## src/rtl/uop_pkg.sv

```systemverilog
// Shared micro-op definitions for the decode/queue boundary.
// Holds the machine-width constants, the uop record and the packer's state type.
package uop_pkg;

    localparam int SUPER_SCALAR_WIDTH = 2;
    localparam int MAX_CRACK          = 4;
    localparam int INSTR_Q_WIDTH      = 8;
    localparam int INSTR_Q_DEPTH      = 16;

    typedef struct packed {
        logic [7:0]  opcode;
        logic [7:0]  rd;
        logic [15:0] imm;
    } uop_insn;

    typedef logic [$clog2(MAX_CRACK+1)-1:0] crack_cnt_t;

    // IDLE means no held uops; DRAIN means some remain to be enqueued.
    typedef enum logic {
        PACK_IDLE  = 1'b0,
        PACK_DRAIN = 1'b1
    } pack_state_e;

    // Largest of three widths, used to size the grant arithmetic.
    function automatic int maxOf3(input int a, input int b, input int c);
        int m;
        m = a;
        if (b > m) m = b;
        if (c > m) m = c;
        return m;
    endfunction

endpackage

```

## src/rtl/uop_bundle_packer_if.sv

```systemverilog
// Decoder-to-instruction-queue bundle interface seen by the packer.
// The master side is the decoder plus queue; the slave side is the packer.
interface uop_bundle_packer_if #(
    parameter int SS_WIDTH  = uop_pkg::SUPER_SCALAR_WIDTH,
    parameter int MAX_CRACK = uop_pkg::MAX_CRACK,
    parameter int Q_WIDTH   = uop_pkg::INSTR_Q_WIDTH,
    parameter int Q_DEPTH   = uop_pkg::INSTR_Q_DEPTH
);

    logic                               flush_in;
    logic                               bundle_valid_in;
    logic                               bundle_ready_out;
    uop_pkg::uop_insn                   uops_in      [SS_WIDTH][MAX_CRACK];
    logic [$clog2(MAX_CRACK+1)-1:0]     crack_cnt_in [SS_WIDTH];
    logic [$clog2(Q_DEPTH+1)-1:0]       q_size_in;
    uop_pkg::uop_insn                   q_out        [Q_WIDTH];
    logic [$clog2(Q_WIDTH+1)-1:0]       enq_out;
    logic                               busy_out;

    modport master (
        output flush_in,
        output bundle_valid_in,
        output uops_in,
        output crack_cnt_in,
        output q_size_in,
        input  bundle_ready_out,
        input  q_out,
        input  enq_out,
        input  busy_out
    );

    modport slave (
        input  flush_in,
        input  bundle_valid_in,
        input  uops_in,
        input  crack_cnt_in,
        input  q_size_in,
        output bundle_ready_out,
        output q_out,
        output enq_out,
        output busy_out
    );

endinterface

```

## src/rtl/uop_bundle_packer_compactor.sv

```systemverilog
// Squeezes a cracked bundle into program order with no gaps.
// Counts above MAX_CRACK are clamped before they contribute to the prefix sums.
module uop_compactor #(
    parameter int SS_WIDTH  = uop_pkg::SUPER_SCALAR_WIDTH,
    parameter int MAX_CRACK = uop_pkg::MAX_CRACK,
    parameter int CNT_W     = $clog2(SS_WIDTH*MAX_CRACK+1)
) (
    input  uop_pkg::uop_insn                 uops_i     [SS_WIDTH][MAX_CRACK],
    input  logic [$clog2(MAX_CRACK+1)-1:0]   crackCnt_i [SS_WIDTH],
    output uop_pkg::uop_insn                 dense_o    [SS_WIDTH*MAX_CRACK],
    output logic [CNT_W-1:0]                 total_o
);

    localparam int CCW   = $clog2(MAX_CRACK+1);
    localparam int TOTAL = SS_WIDTH * MAX_CRACK;

    logic [CCW-1:0]   clampedCnt [SS_WIDTH];
    logic [CNT_W-1:0] slotOffset [SS_WIDTH];

    // Clamp each slot's count and form the running offset where that slot starts.
    always_comb begin : prefixSum
        logic [CNT_W-1:0] running;
        running = '0;
        for (int s = 0; s < SS_WIDTH; s++) begin
            clampedCnt[s] = (crackCnt_i[s] > CCW'(MAX_CRACK)) ? CCW'(MAX_CRACK) : crackCnt_i[s];
            slotOffset[s] = running;
            running       = running + CNT_W'(clampedCnt[s]);
        end
        total_o = running;
    end

    // Each dense position picks the one live uop whose slot offset plus index lands on it.
    always_comb begin
        for (int j = 0; j < TOTAL; j++) begin
            dense_o[j] = '0;
            for (int s = 0; s < SS_WIDTH; s++) begin
                for (int k = 0; k < MAX_CRACK; k++) begin
                    if ((CCW'(k) < clampedCnt[s]) &&
                        ((slotOffset[s] + CNT_W'(k)) == CNT_W'(j))) begin
                        dense_o[j] = uops_i[s][k];
                    end
                end
            end
        end
    end

endmodule

```

## src/rtl/uop_bundle_packer.sv

```systemverilog
// Packs a decoder bundle into the instruction queue's variable-width enqueue port.
// Holds leftovers across cycles and stalls the decoder until the bundle is fully handed off.
module uop_bundle_packer #(
    parameter int SS_WIDTH  = uop_pkg::SUPER_SCALAR_WIDTH,
    parameter int MAX_CRACK = uop_pkg::MAX_CRACK,
    parameter int Q_WIDTH   = uop_pkg::INSTR_Q_WIDTH,
    parameter int Q_DEPTH   = uop_pkg::INSTR_Q_DEPTH
) (
    input  logic                clk_in,
    input  logic                rst_in,
    uop_bundle_packer_if.slave  bus
);

    localparam int TOTAL  = SS_WIDTH * MAX_CRACK;
    localparam int CNT_W  = $clog2(TOTAL+1);
    localparam int QSZ_W  = $clog2(Q_DEPTH+1);
    localparam int ENQ_W  = $clog2(Q_WIDTH+1);
    localparam int MATH_W = uop_pkg::maxOf3(CNT_W, QSZ_W, ENQ_W) + 1;
    localparam int BUF_AW = (TOTAL > 1) ? $clog2(TOTAL) : 1;

    uop_pkg::pack_state_e state_q, state_d;
    logic [CNT_W-1:0]     remCnt_q, remCnt_d;
    logic [CNT_W-1:0]     cursor_q, cursor_d;
    uop_pkg::uop_insn     uopBuf_q [TOTAL];

    uop_pkg::uop_insn     denseUops [TOTAL];
    logic [CNT_W-1:0]     denseTotal;
    logic [MATH_W-1:0]    freeSlots;
    logic [MATH_W-1:0]    grant;
    logic                 readyInt;
    logic                 loadBundle;

    uop_compactor #(
        .SS_WIDTH  (SS_WIDTH),
        .MAX_CRACK (MAX_CRACK),
        .CNT_W     (CNT_W)
    ) compactor (
        .uops_i     (bus.uops_in),
        .crackCnt_i (bus.crack_cnt_in),
        .dense_o    (denseUops),
        .total_o    (denseTotal)
    );

    // State register: reset empties the packer so nothing held survives.
    always_ff @(posedge clk_in) begin
        if (rst_in) begin
            state_q  <= uop_pkg::PACK_IDLE;
            remCnt_q <= '0;
            cursor_q <= '0;
        end else begin
            state_q  <= state_d;
            remCnt_q <= remCnt_d;
            cursor_q <= cursor_d;
        end
    end

    // Held bundle storage, written only when a new bundle is accepted.
    always_ff @(posedge clk_in) begin
        if (loadBundle) begin
            uopBuf_q <= denseUops;
        end
    end

    // Next-state: flush discards, accept reloads, otherwise advance by what was granted.
    always_comb begin
        state_d    = state_q;
        remCnt_d   = remCnt_q;
        cursor_d   = cursor_q;
        loadBundle = 1'b0;
        if (bus.flush_in) begin
            state_d  = uop_pkg::PACK_IDLE;
            remCnt_d = '0;
            cursor_d = '0;
        end else if (bus.bundle_valid_in && readyInt) begin
            loadBundle = 1'b1;
            remCnt_d   = denseTotal;
            cursor_d   = '0;
            state_d    = (denseTotal != '0) ? uop_pkg::PACK_DRAIN : uop_pkg::PACK_IDLE;
        end else begin
            remCnt_d = remCnt_q - CNT_W'(grant);
            cursor_d = cursor_q + CNT_W'(grant);
            state_d  = (remCnt_d != '0) ? uop_pkg::PACK_DRAIN : uop_pkg::PACK_IDLE;
        end
    end

    // Outputs: grant is the smallest of held uops, port width and queue space, widened so nothing wraps.
    always_comb begin
        if (MATH_W'(bus.q_size_in) >= MATH_W'(Q_DEPTH)) begin
            freeSlots = '0;
        end else begin
            freeSlots = MATH_W'(Q_DEPTH) - MATH_W'(bus.q_size_in);
        end

        grant = MATH_W'(remCnt_q);
        if (grant > MATH_W'(Q_WIDTH)) grant = MATH_W'(Q_WIDTH);
        if (grant > freeSlots)        grant = freeSlots;
        if ((state_q == uop_pkg::PACK_IDLE) || bus.flush_in || rst_in) grant = '0;

        readyInt             = !bus.flush_in && !rst_in && (MATH_W'(remCnt_q) == grant);
        bus.bundle_ready_out = readyInt;
        bus.enq_out          = ENQ_W'(grant);
        bus.busy_out         = (remCnt_q != '0);

        for (int i = 0; i < Q_WIDTH; i++) begin
            logic [MATH_W-1:0] idx;
            idx = MATH_W'(cursor_q) + MATH_W'(i);
            if ((MATH_W'(i) < grant) && (idx < MATH_W'(TOTAL))) begin
                bus.q_out[i] = uopBuf_q[idx[BUF_AW-1:0]];
            end else begin
                bus.q_out[i] = '0;
            end
        end
    end

endmodule
```

## src/flat_wrapper.sv

```systemverilog
// flat-port wrapper written by rule: the top's interface ports become plain ports
module uop_bundle_packer_flat 
#(
    parameter int SS_WIDTH  = uop_pkg::SUPER_SCALAR_WIDTH,
    parameter int MAX_CRACK = uop_pkg::MAX_CRACK,
    parameter int Q_WIDTH   = uop_pkg::INSTR_Q_WIDTH,
    parameter int Q_DEPTH   = uop_pkg::INSTR_Q_DEPTH
)
  (clk_in, rst_in, bus_flush_in, bus_bundle_valid_in, bus_uops_in, bus_crack_cnt_in, bus_q_size_in, bus_bundle_ready_out, bus_q_out, bus_enq_out, bus_busy_out);
  uop_bundle_packer_if #(.SS_WIDTH(SS_WIDTH), .MAX_CRACK(MAX_CRACK), .Q_WIDTH(Q_WIDTH), .Q_DEPTH(Q_DEPTH)) bus_i ();
  input  logic clk_in;
  input  logic rst_in;
  input wire logic [$bits(bus_i.flush_in)-1:0] bus_flush_in;
  input wire logic [$bits(bus_i.bundle_valid_in)-1:0] bus_bundle_valid_in;
  input wire logic [$bits(bus_i.uops_in)-1:0] bus_uops_in;
  input wire logic [$bits(bus_i.crack_cnt_in)-1:0] bus_crack_cnt_in;
  input wire logic [$bits(bus_i.q_size_in)-1:0] bus_q_size_in;
  output wire logic [$bits(bus_i.bundle_ready_out)-1:0] bus_bundle_ready_out;
  output wire logic [$bits(bus_i.q_out)-1:0] bus_q_out;
  output wire logic [$bits(bus_i.enq_out)-1:0] bus_enq_out;
  output wire logic [$bits(bus_i.busy_out)-1:0] bus_busy_out;
  assign bus_i.flush_in = bus_flush_in;
  assign bus_i.bundle_valid_in = bus_bundle_valid_in;
  assign bus_i.uops_in = {>>{bus_uops_in}};
  assign bus_i.crack_cnt_in = {>>{bus_crack_cnt_in}};
  assign bus_i.q_size_in = bus_q_size_in;
  assign bus_bundle_ready_out = bus_i.bundle_ready_out;
  assign bus_q_out = {>>{bus_i.q_out}};
  assign bus_enq_out = bus_i.enq_out;
  assign bus_busy_out = bus_i.busy_out;
  uop_bundle_packer #(.SS_WIDTH(SS_WIDTH), .MAX_CRACK(MAX_CRACK), .Q_WIDTH(Q_WIDTH), .Q_DEPTH(Q_DEPTH)) u_core (.clk_in(clk_in), .rst_in(rst_in), .bus(bus_i));
endmodule
```

## config.mk

```make
export PLATFORM = asap7
export DESIGN_NAME = uop_bundle_packer_flat
export DESIGN_NICKNAME = d
export VERILOG_FILES = /design/src/rtl/uop_pkg.sv /design/src/rtl/uop_bundle_packer_if.sv /design/src/rtl/uop_bundle_packer_compactor.sv /design/src/rtl/uop_bundle_packer.sv /design/src/flat_wrapper.sv
export SDC_FILE = /design/constraint.sdc
export NUM_CORES = 1
export LEC_CHECK = 0
export BUFFER_PORTS_ARGS = -buffer_cell BUFx2_ASAP7_75t_R
export CORE_ASPECT_RATIO = 0.8
export CORE_MARGIN = 1.2
export CORE_UTILIZATION = 43
export CORNER = WC
export CTS_CLUSTER_SIZE = 30
export DETAILED_ROUTE_END_ITERATION = 10
export PLACE_DENSITY = 0.66
export SLEW_MARGIN = 10
export SYNTH_ARGS = -nofsm -noshare
export SYNTH_HDL_FRONTEND = slang
export SYNTH_SLANG_ARGS = --single-unit
export TNS_END_PERCENT = 20
```

## constraint.sdc

```tcl
# times in ps, capacitances in fF
create_clock -name clk_in -period 1010 [get_ports clk_in]
set_clock_uncertainty 20 [all_clocks]
set_input_delay 101 -clock clk_in [delete_from_list [all_inputs] [get_ports clk_in]]
set_output_delay 101 -clock clk_in [all_outputs]
set_load 2 [all_outputs]
```

-- Word-level counts from Yosys, hierarchy flattened
Cells that the tools add are included.
- reductions and logical operators: 56
- bitwise gates (word level): 9
- $lt $le $gt $ge: 37
- add/subtract/negate cells: 14
- equality and inequality tests: 29
- multiplexer cells: 80
- operator list (cell ; number):
    $mux 32 ; 60
    $bmux 32 s3 ; 8
    $eq 4x3->1 const B ; 12
    $logic_and 1x1->1 ; 43
    $lt 6x4->1 const B ; 7
    $ge 4x4->1 const B ; 8
    $not 3->4 ; 8
    $eq 4x2->1 const B ; 6
    $lt 3x6->1 const A ; 4
    $add 4x3->5 const B ; 4
    $mux 6 ; 3
    $logic_not 4->1 ; 4
    $eq 3x3->1 const B ; 4
    $eq 4x1->1 const B ; 3
    $lt 1x3->1 const A ; 4
    $lt 1x6->1 const A ; 2
    $lt 2x3->1 const A ; 4
    $lt 2x6->1 const A ; 2
    $reduce_bool 4->1 ; 3
    $add 4x2->5 const B ; 2
    $add 3x2->4 const B ; 2
    $mux 4 ; 2
    $eq 3x2->1 const B ; 2
    $eq 4x6->1 ; 1
    19 further kinds ; 27
- register bits: 265
- output and inout port bits: 262
- word-level logic and storage cells: 252
- input port bits: 271

-- Logic depth before layout (Yosys ltp)
Gate-level depths: netlist of the first run.
- depth in word-level cells: 10
- gate-level depth with buffers: 15
- depth with buffers taken out: 12

-- By module
From an unflattened synthesis of the first run, not the netlist that was laid out.
- cells, all modules: 3476
- area total of the unflattened synthesis: 374.546 um^2
- by module, submodules not included (module ; instances ; cells an instance ; seq. area each (um^2) ; area an instance (um^2)):
    uop_bundle_packer ; 1 ; 2910 ; 77.274 ; 308.440
    uop_compactor ; 1 ; 566 ; 0.000 ; 66.106

-- Least setup slack after synthesis of the first run
Ideal clock, no wire load.
- path kind: input port to output port
- from: input bus_q_size_in[1]
- to: output bus_q_out[33]
- stages: 13
- path buffers: 4
- required time: 889.0 ps
- path slack: 239.9 ps
- arrival time: 649.1 ps
- path through: BUFx6f > OA21x2 > OR3x2 > AOI22x1 > OA31x2 > BUFx6f > NOR3x2 > OAI21x1 > NOR2x2 > OA21x2 > BUFx6f > OA211x2 > BUFx6f
- word-level cells in the longest chain between the ends: 8
- elaborated cells on any way between the ends: 9
- classes of those cells: 1 x add/sub; 3 x order compare; 4 x mux; 1 x reduce/logical
- RTL lines (item ; RTL line ; text):
    start, declared ; flat_wrapper.sv:17 ; input wire logic [$bits(bus_i.q_size_in)-1:0] bus_q_size_in;
    $sub 5x5->6 / $ge 5x5->1 (equally long branches) ; uop_bundle_packer.sv:91, uop_bundle_packer.sv:88 ;
    $mux 6 (*) ; uop_bundle_packer.sv:88 ; if (MATH_W'(bus.q_size_in) >= MATH_W'(Q_DEPTH)) begin
    $gt 4x6->1 ; uop_bundle_packer.sv:96 ; if (grant > freeSlots) grant = freeSlots;
    $mux 6 (*) ; uop_bundle_packer.sv:96 ;
    $mux 6 (*) ; uop_bundle_packer.sv:97 ; if ((state_q == uop_pkg::PACK_IDLE) || bus.flush_in || rst_in) grant = '0;
    $lt 3x6->1 (*) ; uop_bundle_packer.sv:107 ; if ((MATH_W'(i) < grant) && (idx < MATH_W'(TOTAL))) begin
    $logic_and 1x1->1 (*) ; uop_bundle_packer.sv:107 ;
    $mux 32 (*) ; uop_bundle_packer.sv:107 ;
    end, declared ; flat_wrapper.sv:19 ; output wire logic [$bits(bus_i.q_out)-1:0] bus_q_out;
Mark *: on every way between the ends. The rest lies on a longest branch, timed or not.

-- Worst setup path after layout of the first run
- from: register u_core.remCnt_q[2]
- to: output bus_q_out[67]
- word-level cells in the longest chain between the ends: 8
- RTL lines (item ; RTL line ; text):
    start, declared ; uop_bundle_packer.sv:22 ; logic [CNT_W-1:0] remCnt_q, remCnt_d;
    start signal, assigned ; uop_bundle_packer.sv:52 ; remCnt_q <= remCnt_d;
    $gt 4x4->1 ; uop_bundle_packer.sv:95 ; if (grant > MATH_W'(Q_WIDTH)) grant = MATH_W'(Q_WIDTH);
    $mux 4 (*) ; uop_bundle_packer.sv:95 ;
    $gt 4x6->1 ; uop_bundle_packer.sv:96 ;
    $mux 6 (*) ; uop_bundle_packer.sv:96 ;
    $mux 6 (*) ; uop_bundle_packer.sv:97 ;
    $lt 3x6->1 (*) ; uop_bundle_packer.sv:107 ;
    $logic_and 1x1->1 (*) ; uop_bundle_packer.sv:107 ;
    $mux 32 (*) ; uop_bundle_packer.sv:107 ;
Marked as above.

==> results of run 1 <==
[through the flow]
stage	std cells	hold WS, ps	util (%)
after floorplan	3305	61.0	-
after global routing	3683	10.4	46.1
after detailed placement	3613	65.2	44.7
final	3683	14.5	46.1
after CTS	3681	11.2	46.0
after global placement	3613	64.5	44.7
[logic make-up after synthesis]
group | Yosys count
fa+ha+maj | 5
flops | 265
xor+xnor | 12
compound gates | 1444
simple gates | 809
buf+inv | 770
[state kept, by name, indices dropped and copies added, names as in the netlist]
signal	cells
u_core.cursor_q	4
u_core.remCnt_q	4
u_core.state_q	1
u_core.uopBuf_q	256
[per-layer routing]
metal | GRT usage (%) | wire [um]
M7 | 0 | 0
M3 | 23.7 | 5190
M4 | 12.2 | 3320
M6 | 0 | 1
M5 | 5.28 | 813
M2 | 41.2 | 5360
[worst min path at each step]
stage / from / depth (start not counted) / to
after floorplan: u_core.uopBuf_q[211] / 1 / u_core.uopBuf_q[211]
after global placement: u_core.uopBuf_q[219] / 1 / u_core.uopBuf_q[219]
after detailed placement: u_core.uopBuf_q[219] / 1 / u_core.uopBuf_q[219]
after CTS: bus_uops_in[255] / 3 / u_core.uopBuf_q[255]
after global routing: bus_uops_in[255] / 3 / u_core.uopBuf_q[255]
final: bus_uops_in[255] / 3 / u_core.uopBuf_q[255]
[area by class of cell]
cell class	instances	area (um2)
well taps	241	7.03
fillers	4603	458
repair buffers	628	47.2
flip-flops and latches	265	77.4
multi-input cells	2270	240
clock inverters	3	0.510
inverters	247	10.9
clock buffers	29	7.96
[worst max-delay path, stage by stage, from the launching register on]
cell and delay, ps:
DFFHQNx1 109, INVx1 56, AND2x2 50, AOI22x1 20, OA31x2 75, OR2x4 68, NAND2x1 18, AO21x1 67
OR2x2 121, AND5x1 85, BUFx2 39
[what timing repair did]
action                                 in CTS  in global routing
setup endpoints to repair                   0                  5
resized for setup                           0                  0
hold buffers                               36                  0
setup buffers                               0                  2
endpoints found under the hold margin      33                  0
[power breakdown]
part / switching (uW) / internal, uW
logic: 192 / 201
clock network: 98.0 / 132
registers: 37.2 / 324
[Yosys cell counts, types with 10 or more instances]
cell type and instances:
OA211x2 360, BUFx2 403, INVx1 245, BUFx6f 43, AO221x1 64, AND5x1 64, AO32x1 70, OR3x1 46
NAND2x1 333, OR2x2 69, OR4x1 40, AO222x2 122, AOI21x1 33, AND4x1 36, OA21x2 371, BUFx3 73
AND2x2 124, AND3x1 10, AO22x2 30, DFFHQNx1 265, NOR2x1 78, AO21x1 379
==> results by group, run 1 <==
Status
  – Status: finished, final reports clean

Timing
  – Minimum clock period: 979 ps
  – Final setup fails: 0
  – Final Slew Violations: 0
  – Final Hold Fails: 0
  – Unrepaired setup endpoints after global routing: no
  – Setup WS post-layout: 31.5 ps
  – Slew HR: 4.85%
  – Slew @ Worst Pin: 304 ps
  – Setup TNS: 0 ps
  – Fmax: 1.02 GHz
  – Final period utilization: 96.9%

Cells and area
  – Layout net count: 3705
  – Most frequent cells in the layout: BUFx2 (602), AO21x1 (379), OA21x2 (371)
  – Most common cell after layout, fill and taps aside: BUFx2
  – Final Cell Area: 391 um2
  – # diodes: 0
  – Layout cell share with drive strength beyond 1: 51.4%
  – Area growth from synthesis to layout: 5.49%

Clocking
  – Skew-Pair Late Insertion Delay: 130 ps
  – Clock Tree Buf Depth: 3
  – CTS root buffer: BUFx8
  – CTS Buf Count: 18
  – Clock sink count: 265
  – Clock transition at path regs: 23 ps
  – Htree depth: 1
  – CTS tree: done

Synthesis
  – Top_reg_cell synth: DFFHQNx1
  – Fraction of registers with async set/reset: 0%
  – Ys Warns: 1
  – Syn Inst Count: 3305
  – Area leader, netlist: DFFHQNx1
  – Post-Syn Area: 370 um2
  – Synth Area per Inst: 0.112 um2
  – Area contributors post-synth: DFFHQNx1 (21%), OA211x2 (11%), OA21x2 (10%)
  – Simple-Gate Fraction of Synth Area: 20.1%
  – Netlist cell types: 47
  – Yosys top cell area share: 20.9%
  – Compound-Gate Fraction of Synth Area: 43.9%
  – Synth Net Count: 3580
  – Flops & latches, synth: 265
  – Post-synthesis sequential area ratio: 20.9%
  – Adder-cell share of the synthesized area: 0.256%
  – Largest family of logic cells by synthesized area: compound AO/OA/AOI/OAI gates
  – XOR/XNOR Fraction of Synth Area: 0.520%

Min path
  – HP Class: in -> reg

Place
  – DP Area: 379 um2
  – GPL Wtd Cong: 0.650
  – Pre-CTS WS: 126 ps
  – PortBufs: 532
  – Final HPWL DP: 11600 um

Floorplan
  – Die extent in y: 28.6 um
  – Site Rows: 96
  – Die width: 35.2 um
  – Die area: 0.00101 mm2
  – Num ports: 533
  – Initial cell density of the core: 43.7%
  – CORE AREA: 848 um2

Route
  – Initial DRC count: 1402
  – Antenna Nets Post-Route: 0
  – Drt first pass iters: 5
  – Via-to-Cell Ratio: 9.70
  – WL final: 14700 um
  – Routed vias: 35734
  – DRC violations left: 0
  – Avg WL per Cell: 3.99 um

Power
  – PwrDens: 2530 mW/mm2
  – Design Power: 990 uW
  – Static Leak: 5.11 uW
  – VDD IR max: 1.42 mV

Worst setup path
  – Worst Path Required: 889 ps
  – Internal reg-to-reg setup slack: 146 ps
  – Start point of the critical path: u_core.remCnt_q[2]
  – Worst R2R Start: u_core.remCnt_q[2]
  – Critical path startpoint category: register
  – CP endpoint kind: primary output
  – Worst Path Arrival: 858 ps
  – R2R depth: 11
  – CP Max Fanout: 32
  – Crit path capture: bus_q_out[67]
  – Reg2reg end: u_core.uopBuf_q[40]
  – Critical setup path kind: reg -> out

Global route
  – Grt ovf: 0
  – Largest net degree at the start of global routing: 113
  – Vias in the first global route: 28106
  – First-pass GRT wire length: 19700 um
  – GRT Util Overall: 16.4%

Run
  – Max_cap viols: 0
(Power assumes the default switching activity.)
==> inputs of run 2 (changes only) <==
==> constraint.sdc (replaced) <==
# times in ps, capacitances in fF
create_clock -name clk_in -period 1010 [get_ports clk_in]
set_clock_uncertainty 20 [all_clocks]
set_input_delay 202 -clock clk_in [delete_from_list [all_inputs] [get_ports clk_in]]
set_output_delay 202 -clock clk_in [all_outputs]
set_load 2 [all_outputs]
==> results by group, run 2 (synthesis results as in run 1) <==
Cells and area
  – Register area: 77.4 um2 (about the same)
  – Largest regs: u_core.uopBuf_q x256, u_core.cursor_q x4, u_core.remCnt_q x4
  – Most common cell after layout, fill and taps aside: BUFx2
  – Max FFs per register: 256 (unchanged)
  – Footprint of the multi-input gates: 240 um2 (about the same)
  – # diodes: 0 (unchanged)
  – Layout net count: 3716 (+0.30%)
  – Fin cells: 3694 (+0.30%)
  – Layout cell share with drive strength beyond 1: 51.7% (+0.24 points)
  – Most frequent cells in the layout: BUFx2 (585), AO21x1 (378), OA21x2 (373)
  – Most flops, register: u_core.uopBuf_q
  – Final Cell Area: 392 um2 (+0.46%)
  – Area growth from synthesis to layout: 5.97%
  – FILL cells: 4635 (+0.70%)

Clocking
  – CTS root buffer: BUFx8
  – CTS tree: done
  – Clock sink count: 265 (unchanged)
  – Clock Tree Buf Depth: 3 (unchanged)
  – Clock transition at path regs: 22 ps (about the same)
  – Htree depth: 1 (unchanged)
  – CTS Buf Count: 18 (unchanged)
  – Skew-Pair Late Insertion Delay: 131 ps (about the same)

Timing
  – Fmax: 1.00 GHz (-1.9%)
  – Final Hold Fails: 0 (unchanged)
  – Final period utilization: 98.8% (+1.9 points)
  – Setup WS post-layout: 12.3 ps (-19.2 ps)
  – Unrepaired setup endpoints after global routing: yes
  – Slew @ Worst Pin: 285 ps (-19.3 ps)
  – Final Slew Violations: 0 (unchanged)
  – Hold WS: 65.8 ps (+51.3 ps)
  – Final setup fails: 0 (unchanged)
  – Minimum clock period: 998 ps (+19.2 ps)
  – Slew HR: 10.9% (+6.0 points)

Worst setup path
  – Worst Path Required: 788 ps (-101 ps)
  – CP max-delay cell: OA211x2
  – CP Max Fanout: 12 (-63%)
  – CP endpoint kind: primary output
  – Worst Path Arrival: 776 ps (-82 ps)
  – CP peak stage delay: 71 ps (-50 ps)
  – Crit-path cells: BUFx2 -> OA21x2 -> OR3x2 -> AOI22x1 -> OA31x2 -> NOR2x1 -> OA211x2 -> AND2x2 -> OA21x2 -> BUFx6f -> OA211x2 -> BUFx2
  – Critical path startpoint category: input port
  – Critical setup path kind: in -> out

Global route
  – Grt ovf: 0 (unchanged)
  – GRT Util Overall: 16.4% (about the same)
  – Vias in the first global route: 28205 (+0.35%)
  – First-pass GRT wire length: 19700 um (-0.25%)
  – Largest net degree at the start of global routing: 110 (-2.7%)

Power
  – Static Leak: 5.22 uW (+2.1%)
  – PwrDens: 2490 mW/mm2 (-1.9%)
  – VDD IR max: 1.19 mV (-16%)
  – Design Power: 975 uW (-1.5%)

Route
  – Antenna Nets Post-Route: 0 (unchanged)
  – WL final: 14700 um (unchanged)
  – Drt first pass iters: 5 (unchanged)
  – DR WL M3: 5170 um (-0.44%)
  – Initial DRC count: 1374 (-2.0%)
  – Via-to-Cell Ratio: 9.71 (about the same)
  – WL M2: 5280 um (-1.5%)
  – Routed vias: 35867 (+0.37%)
  – Avg WL per Cell: 3.98 um (-0.30%)
  – DRC violations left: 0 (unchanged)
  – Routed length on M4: 3350 um (+0.90%)

Run
  – Max_cap viols: 0 (unchanged)

Status
  – Status: finished, final reports clean

Place
  – Final HPWL DP: 11600 um (-0.22%)
  – DP Area: 383 um2 (+1.0%)
  – Dpl cells: 3650 (+1.0%)
  – Pre-CTS WS: -27.3 ps (-154 ps)
  – GPL Wtd Cong: 0.656 (+0.95%)
  – PortBufs: 532 (unchanged)

Floorplan
  – Num ports: 533 (unchanged)
  – Site Rows: 96 (unchanged)
  – CORE AREA: 848 um2 (unchanged)
  – Die width: 35.2 um (unchanged)
  – Initial cell density of the core: 43.7% (unchanged)
  – Die area: 0.00101 mm2 (unchanged)
  – Die extent in y: 28.6 um (unchanged)

Min path
  – HP Class: reg -> reg
==> run 2: metrics by stage <==
step	setup TNS (ps)	util [%]
after global placement	-580	45.2
after floorplan	0	-
after global routing	-39.3	46.3
after CTS	0	46.2
after detailed placement	-810	45.2
final	0	46.3
==> run 2: worst max-delay path: cells and delay by family <==
family | cells | cell delay (ps)
buffers and inverters | 3 | 118
AND/OR/NAND/NOR | 3 | 135
AO/OA/AOI/OAI | 6 | 314
==> run 2: routing by layer <==
metal / vias up / share of wire, % / track usage (%)
M3: 4132 / 35 / 23.5
M1: 12314 / - / -
M2: 18870 / 36 / 40.8
M5: 16 / 5.9 / 5.62
M7: - / 0.048 / 0
M4: 531 / 23 / 12.5
M6: 4 / 0.054 / 0
==> run 2: layout make-up <==
class	instances	area share, %
clock buffer	25	1.79
clock inverter	7	0.223
inverter	247	2.80
multi-input combinational	2272	61.1
sequential	265	19.7
tap	241	1.79
timing repair buffer	637	12.5
==> run 2: where the power goes <==
| group | internal, uW | total [uW] | switching, uW |
|---|---|---|---|
| registers | 324 | 362 | 37.1 |
| clock network | 118 | 217 | 98.4 |
| logic | 201 | 396 | 191 |
| total | 644 | 975 | 327 |
==> run 2: timing repair <==
action                                  in CTS  in global routing
endpoints found under the setup margin     218                 98
pin swaps                                    1                  2
endpoints found under the hold margin        0                  0
hold buffers                                 0                  0
gates cloned                                 2                  0
setup buffers                                1                  9
resized for setup                            5                  3
==> run 2: final timing paths <==
kind	start	to	slack, ps	cells after the start
worst max register to register	u_core.remCnt_q[0]	u_core.uopBuf_q[135]	199	9
worst max-delay path	bus_q_size_in[1]	bus_q_out[159]	12	12
worst min-delay path	u_core.uopBuf_q[219]	u_core.uopBuf_q[219]	66	1
worst min register to register	u_core.uopBuf_q[219]	u_core.uopBuf_q[219]	66	1
==> inputs of run 3 (changes only) <==
--- a/constraint.sdc
+++ b/constraint.sdc
@@ -3,4 +3,4 @@
 set_clock_uncertainty 20 [all_clocks]
 set_input_delay 202 -clock clk_in [delete_from_list [all_inputs] [get_ports clk_in]]
 set_output_delay 202 -clock clk_in [all_outputs]
-set_load 2 [all_outputs]
+set_load 5 [all_outputs]
==> results by group, run 3 (synthesis results as in run 1) <==
Worst setup path
  – Worst R2R Start: u_core.remCnt_q[2]
  – Worst Path Required: 788 ps (about the same)
  – Worst Path Arrival: 787 ps (+11 ps)
  – Top delay family on crit path: compound AO/OA/AOI/OAI gates
  – CP max-delay cell: AND5x1
  – Internal reg-to-reg setup slack: 187 ps (-11 ps)
  – R2R depth: 12 (+3)
  – CP peak stage delay: 69 ps (-3 ps)
  – Critical setup path kind: in -> out
  – CP endpoint kind: primary output
  – Reg2reg end: u_core.uopBuf_q[13]
  – CP Max Fanout: 18 (+6)
  – CP dominant cell by count: BUFx3
  – Critical path startpoint category: input port
  – Crit path buffers/inverters: 5 (+2)
  – Crit-path cells: BUFx2 -> OA21x2 -> OR3x2 -> AOI22x1 -> OA31x2 -> OA211x2 -> OAI21x1 -> BUFx3 -> INVx4 -> OR2x2 -> BUFx6f -> AND5x1 -> BUFx3

Min path
  – Hold path cells: 1 (unchanged)
  – WHS Endpoint: u_core.uopBuf_q[211]
  – HP Class: reg -> reg
  – Min-delay src: u_core.uopBuf_q[211]

Route
  – Avg WL per Cell: 3.96 um (-0.49%)
  – Via-to-Cell Ratio: 9.68 (-0.28%)
  – Routed vias: 35690 (-0.49%)
  – Initial DRC count: 1411 (+2.7%)
  – WL final: 14600 um (-0.71%)
  – Drt first pass iters: 5 (unchanged)
  – DRC violations left: 0 (unchanged)
  – Antenna Nets Post-Route: 0 (unchanged)

Cells and area
  – Footprint of the multi-input gates: 240 um2 (about the same)
  – Most flops, register: u_core.uopBuf_q
  – Layout net count: 3708 (-0.22%)
  – Area growth from synthesis to layout: 6.68%
  – Largest regs: u_core.uopBuf_q x256, u_core.cursor_q x4, u_core.remCnt_q x4
  – Layout cell share with drive strength beyond 1: 51.6% (-0.083 points)
  – Final Cell Area: 395 um2 (+0.67%)
  – Most frequent cells in the layout: BUFx2 (486), AO21x1 (377), OA21x2 (371)
  – Most common cell after layout, fill and taps aside: BUFx2
  – Fin cells: 3686 (-0.22%)
  – FILL cells: 4572 (-1.4%)
  – Register area: 77.4 um2 (unchanged)
  – Max FFs per register: 256 (unchanged)
  – # diodes: 0 (unchanged)

Power
  – P_sw: 326 uW (-0.12%)
  – Flop pwr share: 36.6% (-0.6 points)
  – Logic gate share of total power: 40.0% (-0.6 points)
  – Switching Fraction: 32.9% (-0.58 points)
  – VDD IR max: 1.27 mV (+6.3%)
  – Static Leak: 5.40 uW (+3.6%)
  – Pint: 660 uW (+2.5%)
  – PwrDens: 2510 mW/mm2 (+0.97%)
  – Clock power share: 23.4% (+1.2 points)

Clocking
  – CTS Buf Count: 18 (unchanged)
  – CTS root buffer: BUFx8
  – Skew-Pair Late Insertion Delay: 130 ps (about the same)
  – Htree depth: 1 (unchanged)
  – Clock sink count: 265 (unchanged)
  – Hold buffers post-CTS: 0 (unchanged)
  – Clock transition at path regs: 23 ps (about the same)
  – CTS tree: done
  – Clock Tree Buf Depth: 3 (unchanged)

Floorplan
  – Num ports: 533 (unchanged)
  – CORE AREA: 848 um2 (unchanged)
  – Die extent in y: 28.6 um (unchanged)
  – Die width: 35.2 um (unchanged)
  – Die area: 0.00101 mm2 (unchanged)
  – Site Rows: 96 (unchanged)
  – Initial cell density of the core: 43.7% (unchanged)

Timing
  – Unrepaired setup endpoints after global routing: yes
  – Fmax: 0.991 GHz (-1.1%)
  – Final Slew Violations: 0 (unchanged)
  – Final Hold Fails: 0 (unchanged)
  – Final period utilization: 99.9% (+1.1 points)
  – Slew HR: 12.7% (+1.8 points)
  – Minimum clock period: 1009 ps (+11.0 ps)
  – Slew @ Worst Pin: 279 ps (-5.80 ps)
  – Final setup fails: 0 (unchanged)

Place
  – Dpl cells: 3646 (-0.11%)
  – DP Area: 383 um2 (-0.16%)
  – Final HPWL DP: 11600 um (about the same)
  – PortBufs: 532 (unchanged)
  – GPL Wtd Cong: 0.659 (+0.41%)

Global route
  – Grt ovf: 0 (unchanged)
  – First-pass GRT wire length: 19500 um (-0.85%)
  – Vias in the first global route: 28000 (-0.73%)
  – Largest net degree at the start of global routing: 116 (+5.5%)
  – GRT Util Overall: 16.2% (-0.14 points)

Status
  – Status: finished, final reports clean

Run
  – Max_cap viols: 0 (unchanged)
[run 3: changes by cell type in the layout (fill, tap and decap cells not counted), moves of 2 or more]
cell | before | now
BUFx5 | 9 | 16
INVx3 | 5 | 2
BUFx24 | 2 | 4
BUFx12f | 0 | 2
OA21x2 | 373 | 371
BUFx2 | 585 | 486
BUFx16f | 16 | 18
INVx5 | 3 | 1
BUFx6f | 30 | 33
BUFx3 | 14 | 88
BUFx4f | 2 | 10
[run 3: what timing repair did]
item | CTS | global route
pin swaps | 0 | 4
setup buffers | 1 | 5
hold endpoints to repair | 0 | 0
gates resized for setup | 5 | 141
endpoints found under the setup margin | 223 | 117
[run 3: cell type report]
class | count | share of cell area (%)
Multi-Input combinational cell | 2270 | 60.7
Sequential cell | 265 | 19.6
Timing Repair Buffer | 631 | 13.1
Inverter | 247 | 2.78
Clock buffer | 30 | 2.07
Tap cell | 241 | 1.78
Clock inverter | 2 | 0.0443
[run 3: power by group through the flow]
stage / registers [uW] / logic [uW] / clock network (uW)
2_1_floorplan: 364 / 308 / 0
3_3_place_gp: 369 / 384 / 0
3_5_place_dp: 369 / 386 / 0
4_1_cts: 362 / 387 / 229
5_1_grt: 365 / 410 / 237
6_report: 363 / 397 / 232
[run 3: per-layer routing]
layer  track usage (%)  vias up  part of all wire, %  wire length (um)
M4                11.8      544                   23              3320
M3                23.1     4151                   35              5120
M6               0.134        2                 0.16                23
M5                5.58       22                  6.0               872
M7                   0        -                    0                 0
M1                   -    12294                    -                 -
M2                41.1    18677                   36              5240
[run 3: worst register-to-register path, stage delays in order, from the launching register on]
cell	delay, ps
DFFHQNx1	87
INVx1	41
AND2x2	48
AOI22x1	21
OA31x2	66
BUFx6f	38
BUFx2	29
OA31x2	39
OA31x2	73
NAND2x1	69
BUFx6f	72
BUFx3	109
AO22x2	85
[run 3: stage by stage]
stage / hold slack, ps / power, uW / util [%] / setup slack [ps] / TNS [ps]
floorplan: 61.0 / 673 / - / 30.5 / 0
global placement: 64.1 / 752 / 45.1 / -3.47 / -40.9
detailed placement: 64.4 / 755 / 45.1 / -11.8 / -356
CTS: 64.6 / 978 / 46.1 / 2.58 / 0
global route: 64.5 / 1010 / 46.6 / -7.40 / -146
finish: 64.5 / 991 / 46.6 / 1.28 / 0
[run 3: worst max path at each step]
stage / start / endpoint / slack [ps] / cells after the start
finish: bus_q_size_in[1] / bus_q_out[68] / 1 / 13
global route: bus_q_size_in[1] / bus_q_out[71] / -7 / 13
CTS: u_core.remCnt_q[3] / bus_q_out[223] / 3 / 11
detailed placement: bus_q_size_in[1] / bus_q_out[38] / -12 / 13
global placement: bus_q_size_in[1] / bus_q_out[37] / -3 / 13
floorplan: bus_q_size_in[1] / bus_q_out[213] / 31 / 13
